### src/rtl/ram_arb_pkg.sv
// Shared constants and types for the serial-RAM arbiter and its SPI byte shifter.
package ram_arb_pkg;

   localparam logic [7:0] RAM_OP_WRITE = 8'h02;
   localparam logic [7:0] RAM_OP_READ  = 8'h03;

   localparam logic REQ_MCU = 1'b0;
   localparam logic REQ_COP = 1'b1;

   typedef enum logic [2:0] {
      StIdle,
      StSetup,
      StCmd,
      StAddrHi,
      StAddrLo,
      StData,
      StHold
   } ram_state_e;

endpackage

### src/rtl/spi_byte_shifter.sv
// SPI mode-0 byte engine: SCK divider, bit counter and TX/RX shift registers.
// A load with lead set prepends one SCK-low half period before the first bit.
module spi_byte_shifter #(
   parameter int unsigned CLK_DIV = 2
) (
   input  logic       clk,
   input  logic       reset_n,
   input  logic       load,
   input  logic       lead,
   input  logic [7:0] tx_byte,
   input  logic       miso,
   output logic       sck,
   output logic       mosi,
   output logic       lead_done,
   output logic       rx_done,
   output logic       byte_done,
   output logic [7:0] rx_byte
);

   localparam int unsigned DivW = (CLK_DIV > 1) ? $clog2(CLK_DIV) : 1;
   localparam logic [DivW-1:0] DivMax = DivW'(CLK_DIV - 1);

   logic            busy_q;
   logic            lead_q;
   logic            sck_q;
   logic [2:0]      bit_q;
   logic [7:0]      tx_q;
   logic [7:0]      rx_q;
   logic [DivW-1:0] div_q;
   logic            half_end;

   assign half_end  = (div_q == DivMax);
   assign lead_done = busy_q && lead_q && half_end;
   assign rx_done   = busy_q && !lead_q && !sck_q && half_end && (bit_q == 3'd7);
   assign byte_done = busy_q && !lead_q && sck_q && half_end && (bit_q == 3'd7);
   // Includes the bit being sampled this clk so the byte is usable on rx_done.
   assign rx_byte   = {rx_q[6:0], miso};
   assign sck       = sck_q;
   assign mosi      = tx_q[7];

   always_ff @(posedge clk) begin
      if (!reset_n) begin
         busy_q <= 1'b0;
         lead_q <= 1'b0;
         sck_q  <= 1'b0;
         bit_q  <= 3'd0;
         tx_q   <= 8'h00;
         rx_q   <= 8'h00;
         div_q  <= '0;
      end else if (load) begin
         busy_q <= 1'b1;
         lead_q <= lead;
         sck_q  <= 1'b0;
         bit_q  <= 3'd0;
         tx_q   <= tx_byte;
         div_q  <= '0;
      end else if (busy_q) begin
         if (half_end) begin
            div_q <= '0;
            if (lead_q) begin
               lead_q <= 1'b0;
            end else if (!sck_q) begin
               sck_q <= 1'b1;
               rx_q  <= {rx_q[6:0], miso};
            end else begin
               // Shifting a zero in leaves MOSI low once the last bit is out.
               sck_q <= 1'b0;
               tx_q  <= {tx_q[6:0], 1'b0};
               bit_q <= bit_q + 3'd1;
               if (bit_q == 3'd7) begin
                  busy_q <= 1'b0;
               end
            end
         end else begin
            div_q <= div_q + 1'b1;
         end
      end
   end

endmodule

### src/rtl/ram_arbiter.sv
// Round-robin arbiter between MCU and coprocessor for the shared SPI serial RAM;
// sequences opcode, 16-bit address and a data burst for one requester at a time.
module ram_arbiter
   import ram_arb_pkg::*;
#(
   parameter int unsigned CLK_DIV = 2
) (
   input  logic        clk,
   input  logic        reset_n,
   input  logic [1:0]  req,
   input  logic [1:0]  we,
   input  logic [31:0] addr,
   input  logic [15:0] len,
   input  logic [15:0] wdata,
   output logic [1:0]  grant,
   output logic [1:0]  wr_ack,
   output logic [1:0]  rd_valid,
   output logic [1:0]  done,
   output logic [7:0]  rdata,
   output logic        ram_nss,
   output logic        ram_sck,
   output logic        ram_mosi,
   input  logic        ram_miso
);

   localparam int unsigned HoldW = (CLK_DIV > 0) ? $clog2(2 * CLK_DIV) : 1;
   localparam logic [HoldW-1:0] HoldMax = HoldW'(2 * CLK_DIV - 1);

   ram_state_e       state_q;
   logic             last_q;
   logic             gidx_q;
   logic             we_q;
   logic [15:0]      addr_q;
   logic [7:0]       cnt_q;
   logic [HoldW-1:0] hold_q;

   logic       arb_idx;
   logic       sh_load;
   logic       sh_lead;
   logic [7:0] sh_tx;
   logic [7:0] wdata_sel;
   logic       lead_done;
   logic       rx_done;
   logic       byte_done;
   logic [7:0] rx_byte;

   always_comb begin
      if (req == 2'b11) begin
         arb_idx = (last_q == REQ_COP) ? REQ_MCU : REQ_COP;
      end else begin
         arb_idx = req[0] ? REQ_MCU : REQ_COP;
      end
   end

   assign wdata_sel = gidx_q ? wdata[15:8] : wdata[7:0];

   always_comb begin
      sh_load = 1'b0;
      sh_lead = 1'b0;
      sh_tx   = 8'h00;
      unique case (state_q)
         StIdle: begin
            if (|req) begin
               sh_load = 1'b1;
               sh_lead = 1'b1;
               sh_tx   = we[arb_idx] ? RAM_OP_WRITE : RAM_OP_READ;
            end
         end
         StCmd: begin
            sh_load = byte_done;
            sh_tx   = addr_q[15:8];
         end
         StAddrHi: begin
            sh_load = byte_done;
            sh_tx   = addr_q[7:0];
         end
         StAddrLo: begin
            sh_load = byte_done;
            sh_tx   = we_q ? wdata_sel : 8'h00;
         end
         StData: begin
            sh_load = byte_done && (cnt_q != 8'd0);
            sh_tx   = we_q ? wdata_sel : 8'h00;
         end
         default: ;
      endcase
   end

   always_ff @(posedge clk) begin
      if (!reset_n) begin
         state_q  <= StIdle;
         last_q   <= REQ_COP;
         gidx_q   <= REQ_MCU;
         we_q     <= 1'b0;
         addr_q   <= 16'h0000;
         cnt_q    <= 8'd0;
         hold_q   <= '0;
         grant    <= 2'b00;
         wr_ack   <= 2'b00;
         rd_valid <= 2'b00;
         done     <= 2'b00;
         rdata    <= 8'h00;
         ram_nss  <= 1'b1;
      end else begin
         wr_ack   <= 2'b00;
         rd_valid <= 2'b00;
         done     <= 2'b00;
         unique case (state_q)
            StIdle: begin
               if (|req) begin
                  gidx_q  <= arb_idx;
                  last_q  <= arb_idx;
                  we_q    <= we[arb_idx];
                  addr_q  <= arb_idx ? addr[31:16] : addr[15:0];
                  cnt_q   <= (arb_idx ? len[15:8] : len[7:0]) - 8'd1;
                  grant   <= arb_idx ? 2'b10 : 2'b01;
                  ram_nss <= 1'b0;
                  state_q <= StSetup;
               end
            end
            StSetup: begin
               if (lead_done) state_q <= StCmd;
            end
            StCmd: begin
               if (byte_done) state_q <= StAddrHi;
            end
            StAddrHi: begin
               if (byte_done) state_q <= StAddrLo;
            end
            StAddrLo: begin
               if (byte_done) begin
                  state_q <= StData;
                  if (we_q) wr_ack[gidx_q] <= 1'b1;
               end
            end
            StData: begin
               if (rx_done && !we_q) begin
                  rdata            <= rx_byte;
                  rd_valid[gidx_q] <= 1'b1;
               end
               if (byte_done) begin
                  if (cnt_q == 8'd0) begin
                     state_q      <= StHold;
                     ram_nss      <= 1'b1;
                     grant        <= 2'b00;
                     done[gidx_q] <= 1'b1;
                     hold_q       <= HoldMax;
                  end else begin
                     cnt_q <= cnt_q - 8'd1;
                     if (we_q) wr_ack[gidx_q] <= 1'b1;
                  end
               end
            end
            StHold: begin
               if (hold_q == '0) begin
                  state_q <= StIdle;
               end else begin
                  hold_q <= hold_q - 1'b1;
               end
            end
            default: state_q <= StIdle;
         endcase
      end
   end

   spi_byte_shifter #(
      .CLK_DIV (CLK_DIV)
   ) u_shifter (
      .clk       (clk),
      .reset_n   (reset_n),
      .load      (sh_load),
      .lead      (sh_lead),
      .tx_byte   (sh_tx),
      .miso      (ram_miso),
      .sck       (ram_sck),
      .mosi      (ram_mosi),
      .lead_done (lead_done),
      .rx_done   (rx_done),
      .byte_done (byte_done),
      .rx_byte   (rx_byte)
   );

endmodule

### config.mk
export PLATFORM = ihp-sg13g2
export DESIGN_NAME = ram_arbiter
export DESIGN_NICKNAME = d
export VERILOG_FILES = /design/src/rtl/ram_arb_pkg.sv /design/src/rtl/spi_byte_shifter.sv /design/src/rtl/ram_arbiter.sv
export SDC_FILE = /design/constraint.sdc
export NUM_CORES = 1
export LEC_CHECK = 0
export ABC_CLOCK_PERIOD_IN_PS = 5000
export BUFFER_PORTS_ARGS = -buffer_cell sg13g2_buf_2
export CAP_MARGIN = 25
export CORE_ASPECT_RATIO = 0.75
export CORE_MARGIN = 22
export CORE_UTILIZATION = 45
export DETAILED_ROUTE_END_ITERATION = 6
export HOLD_SLACK_MARGIN = 0.15
export PLACE_DENSITY = 0.77
export SYNTH_ARGS = -nofsm -noshare
export SYNTH_HDL_FRONTEND = slang
export SYNTH_HIERARCHICAL = 1
export SYNTH_SLANG_ARGS = --single-unit
### constraint.sdc
create_clock -name clk -period 5 [get_ports clk]
set_clock_uncertainty 0.2 [all_clocks]
set_input_delay 0.5 -clock clk [delete_from_list [all_inputs] [get_ports clk]]
set_output_delay 0.5 -clock clk [all_outputs]
set_load 0.05 [all_outputs]
==> reports/metrics.yaml, run 1 <==
ys_seq_area_share_pct: 46.6
cts.htree.levels: 4
drc: 0
cts_buffer_depth: 2
cts_resized: 0
cts_tree: "done"
placed_area_um2: 8790
ctsRootBufferMaster: "buf_8"
r2r_cells: 9
final_area_um2: 10200
viasPerCell: 5.65
ys_types: 33
critPathArrivalTime_ns: 2.33
fin_crit_sh_pct: 47.5
cp_max_fo: 8
p_seq_share_pct: 44.3
fin_cells: 709
power.density_nw_per_um2: 219
max_freq_ghz: 0.421
hold_slack_ns: 0.155
core_area_um2: 16300
final.min_clock_period_ns: 2.37
grt_pass1_vias: 4201
grt_antenna_before_repair: 0
drv_fanout: 1
failed_checks: "max-fanout violations"
worstMarginPinSlew_ns: 0.458
power.internal_mw: 1.69
yosys_warnings: 4
avgSynthCellArea_um2: 15.6
tns_ns: 0
diodes: 0
metal4_length_um: 608
hold_viol: 0
min_path_type: "register to register"
vias: 4009
p_comb_share_pct: 25.4
end_kind: "register"
grt_max_degree: 17
fin_nets: 773
nWellTaps: 0
gp_congestion: 0.553
grt_pass1_wl_um: 26900
cp-start-kind: "register"
netlist_area_um2: 7470
ys.flop_type: "dfrbpq_1"
wl_per_cell_um: 23.5
hold_depth: 2
drv_cap: 0
power_switching_mw: 0.550
cts_buffers: 17
dp_cells: 644
wl_metal2_um: 8720
initial_utilization_pct: 45.9
io_pins: 90
drt_first_pass_iters: 4
slew_violations: 0
area_delta_synth_final_pct: 36.9
drive_above_1_share_pct: 16.2
wl_um: 16600
ant_nets: 0
dieArea_um2: 30000
grtUsageTotal_pct: 7.81
cp.required_ns: 4.96
wl_metal3_um: 7250
setup_viol: 0
drt_iter0_drc: 148
clock_sinks: 71
p_sw_share_pct: 24.6
die_h_um: 156
ys_ff_latch: 71
die_w_um: 193
clk_latency_ns: 0.29
rsz0062_at_grt: "no"
rows: 29
dp_hpwl_um: 12400
fin_util_pct: 62.9
gr-total-overflow: 0
numPortBuffers: 89
power.leakage_nw: 446
ir_worst_vdd_mv: 3.21
status: "complete, but fails checks"
slew_headroom_pct: 81.8
clkTransAtPathRegs_ns: 0.03
clkPwrFrac_pct: 30.3
synthCells: 478
worstSetupPathType: "register to register"
[path summary, 6_finish.rpt]
path / startpoint / to / slack, ns
max reg2reg: u_shifter/div_q / u_shifter/tx_q[2] / 2.63
min reg2reg: cnt_q[4] / cnt_q[4] / 0.16
min: cnt_q[4] / cnt_q[4] / 0.16
max: u_shifter/div_q / u_shifter/tx_q[2] / 2.63
[power groups by stage]
stage          clock [mW]  combinational (mW)  sequential (mW)
3_5_place_dp            0               0.474            0.999
5_1_grt             0.714               0.627             1.00
2_1_floorplan           0               0.349            0.996
4_1_cts             0.688               0.559            0.987
6_report            0.680               0.569            0.991
3_3_place_gp            0               0.462            0.996
[placed cells by master (no fill, tap or decap), types with 4 or more instances in the layout]
master,count
a21oi_1,40
a221oi_1,4
a22oi_1,17
and2_1,23
buf_1,37
buf_16,16
buf_2,89
dfrbpq_1,71
dlygate4sd3_1,39
inv_1,27
mux2_1,37
nand2_1,33
nand2b_1,14
nand3_1,4
nor2_1,51
nor2b_1,14
nor3_1,41
nor4_1,5
o21ai_1,41
or2_1,9
tiehi,71
xnor2_1,5
[registers in the layout, indices dropped and copies added (netlist names), 2 cells and up]
register and flops:
wr_ack 2, u_shifter/bit_q 3, rdata 8, hold_q 2, u_shifter/tx_q 8, cnt_q 8
done 2, grant 2, state_q 3, rd_valid 2, u_shifter/rx_q 7, addr_q 16
[logic make-up after synthesis]
logic type             share of synthesized area, %
XOR/XNOR                                      0.972
AND/OR/NAND/NOR                                25.2
multiplexers                                   8.99
other                                         0.194
AO/OA/AOI/OAI                                  13.3
flip-flops                                     46.6
buffers and inverters                          4.79
[area by class of cell]
type / count / area [µm²]
clock buffers: 17 / 749
clock inverters: 9 / 49.0
fillers: 842 / 6040
inverters: 18 / 98.0
multi-input cells: 358 / 3620
flip-flops and latches: 71 / 3480
tie cells: 71 / 515
repair buffers: 165 / 1710
[per-layer routing]
layer   track usage [%]  vias up  share of wire (%)
Metal1                -     2091                  -
Metal2             19.8     1814                 52
Metal3             12.3       98                 44
Metal5                0        -               0.37
Metal4           0.0151        6                3.7
[stage by stage]
| stage | worst slack, ns | power, mW |
|---|---|---|
| 3_5_place_dp | 2.66 | 1.47 |
| 3_3_place_gp | 2.78 | 1.46 |
| 6_report | 2.63 | 2.24 |
| 2_1_floorplan | 2.94 | 1.34 |
| 5_1_grt | 2.42 | 2.34 |
| 4_1_cts | 2.64 | 2.23 |
[critical path: stages, from the launching register on]
cell      delay (ns)
dfrbpq_1        0.23
nand3b_1        0.31
nor3_1          0.46
inv_1           0.22
o21ai_1         0.18
buf_1           0.18
buf_1           0.18
or2_1           0.12
a21oi_1         0.04
nor3_1          0.11
[cells in the mapped netlist (all sizes together), types with 17 or more instances]
| cell | instances | area (µm²) |
|---|---|---|
| o21ai | 41 | 372 |
| mux2 | 37 | 671 |
| dfrbpq | 71 | 3480 |
| a21oi | 40 | 363 |
| nand2 | 33 | 240 |
| and2 | 24 | 220 |
| inv | 18 | 98.0 |
| nor2 | 51 | 370 |
| a22oi | 17 | 184 |
| buf | 29 | 259 |
| nor2b | 17 | 165 |
| nor3 | 43 | 405 |
[repair_timing]
action | 4_1_cts | 5_1_grt
setup buffers | 0 | 0
endpoints found under the hold margin | 32 | 0
setup endpoints to repair | 0 | 0
hold buffers | 39 | 0
No activity file was read; power rests on OpenSTA's default activity.
==> run 2, diff against run 1 <==
--- a/config.mk
+++ b/config.mk
@@ -5,7 +5,7 @@
 export SDC_FILE = /design/constraint.sdc
 export NUM_CORES = 1
 export LEC_CHECK = 0
-export ABC_CLOCK_PERIOD_IN_PS = 5000
+export ABC_CLOCK_PERIOD_IN_PS = 2300
 export BUFFER_PORTS_ARGS = -buffer_cell sg13g2_buf_2
 export CAP_MARGIN = 25
 export CORE_ASPECT_RATIO = 0.75
==> constraint.sdc (replaced) <==
create_clock -name clk -period 2.3 [get_ports clk]
set_clock_uncertainty 0.2 [all_clocks]
set_input_delay 0.23 -clock clk [delete_from_list [all_inputs] [get_ports clk]]
set_output_delay 0.23 -clock clk [all_outputs]
set_load 0.05 [all_outputs]
==> reports/metrics.yaml, run 2 (synthesis results as in run 1) <==
slew_violations: 0
drt_iter0_drc: 259
crit_family: "buffers and inverters"
grt_antenna_before_repair: 0
cts_tree: "done"
nWellTaps: 0
hold_depth: 2
r2r_setup_slack_ns: 0.12
nFillCells: 742
final_area_um2: 11100
cp-start-kind: "register"
globalRoutemetal2Util_pct: 21.5
holdPathEnd: "cnt_q[5]"
ant_nets: 0
initial_utilization_pct: 45.9
diodes: 0
fin_ws_ns: 0.123
grt_pass1_wl_um: 28700
worstMarginPinSlew_ns: 0.360
crit_chain: "nor2b_2, buf_1, nand2_1, nor3_2, buf_1, nand2b_1, a21oi_1, dlygate4sd3_1"
ir_worst_vdd_mv: 9.81
cts.htree.levels: 4
grt_pass1_vias: 4375
end_kind: "register"
clk_latency_ns: 0.29
slew_headroom_pct: 85.6
ctsRootBufferMaster: "buf_8"
max_freq_ghz: 0.459
dp_slack_ns: 0.347
layout_commonest_cell: "buf_2"
cp.required_ns: 2.27
r2r_end: "rdata[4]"
dp_hpwl_um: 12700
rows: 29
tns_ns: 0
critPathMostFrequentCell: "buf_1"
core_area_um2: 16300
vias: 4284
largest_reg_flops: 16
cts_buffer_depth: 2
status: "complete, but fails checks"
setup_viol: 0
drv_cap: 0
fin_nets: 829
cts_buffers: 17
grtUsageTotal_pct: 8.36
grtUsagemetal3_pct: 12.8
rsz0062_at_grt: "yes"
min_from: "cnt_q[5]"
viasPerCell: 5.60
drive_above_1_share_pct: 15.6
fin_cells: 765
io_pins: 90
cp_max_fo: 8
final.min_clock_period_ns: 2.18
grt.busiest_layer: "Metal2"
crit_cells: 8
wl_um: 18200
power.leakage_nw: 422
die_w_um: 193
worstReg2RegStart: "state_q[2]"
metal4_usage_pct: 0.136
placed_area_um2: 8790
die_h_um: 156
power.density_nw_per_um2: 451
largest-register: "addr_q"
area_delta_synth_final_pct: 48.1
grt_max_degree: 17
clock_sinks: 71
drv_fanout: 1
hold_viol: 0
wl_per_cell_um: 23.8
critPathArrivalTime_ns: 2.15
numPortBuffers: 89
slowest_stage: "dlygate4sd3_1"
clkTransAtPathRegs_ns: 0.03
gr-total-overflow: 0
gp_congestion: 0.552
mostFrequentLayoutCells: "buf_2 (90), dlygate4sd3_1 (85), dfrbpq_1 (71), tiehi (71), nor2_1 (51)"
fin_crit_sh_pct: 94.6
worstSetupPathType: "register to register"
r2r_cells: 8
path_buf_inv: 3
dieArea_um2: 30000
drt_first_pass_iters: 4
max_stage_delay_ns: 0.40
min_path_type: "register to register"
dp_cells: 645
failed_checks: "max-fanout violations"
drc: 0
==> run 2: cell count changes in the layout (fill, tap and decap cells not counted) <==
cell           change
buf_2              +1
inv_1              -1
dlygate4sd3_1     +46
nor3_2             +1
nor3_1             -1
nand2_2            +1
nand2_1            -1
buf_1              +9
inv_2              +1
==> run 2: worst max-delay path by stage <==
stage	from	endpoint	slack (ns)
after floorplan	u_shifter/sck	u_shifter/tx_q[1]	0.33
after global placement	u_shifter/sck	cnt_q[0]	0.48
after detailed placement	u_shifter/bit_q[0]	cnt_q[0]	0.35
final	state_q[2]	rdata[4]	0.12
after global routing	state_q[2]	cnt_q[6]	-0.03
after CTS	state_q[2]	cnt_q[6]	0.03
==> run 2: metal layers <==
metal / vias to the layer above / wire [µm]
Metal1: 2205 / -
Metal3: 124 / 7720
Metal5: - / 11
Metal2: 1952 / 9820
Metal4: 3 / 644
==> run 2: worst min-delay path, cell delays in order, from the launching register on <==
cell and delay [ns]:
dfrbpq_1 0.18, inv_1 0.05, a221oi_1 0.07
==> run 2: per-stage QoR <==
stage / power (mW) / utilization, % / hold WS, ns
global route: 5.20 / 68.0 / 0.173
floorplan: 2.92 / - / 0.0723
detailed placement: 3.22 / 54.1 / 0.0773
finish: 4.98 / 68.0 / 0.146
global placement: 3.18 / 54.1 / 0.0753
CTS: 4.95 / 67.5 / 0.151
==> run 2: what timing repair did <==
action	4_1_cts	5_1_grt
hold buffers	85	0
setup buffers	0	9
gates resized for setup	0	4
setup endpoints to repair	0	16
endpoints found under the hold margin	48	0
==> run 2: cell type report <==
cell class	instances	area (µm²)	area share, %
clock buffers	17	749	6.78
clock inverters	9	49.0	0.443
inverters	18	99.8	0.902
multi-input cells	358	3630	32.8
flip-flops and latches	71	3480	31.5
tie cells	71	515	4.66
repair buffers	221	2540	23.0
==> run 2: where the power goes <==
group          switching, mW  total [mW]  internal (mW)
registers              0.115        2.16           2.05
logic                  0.685        1.33          0.648
clock network          0.439        1.49           1.05
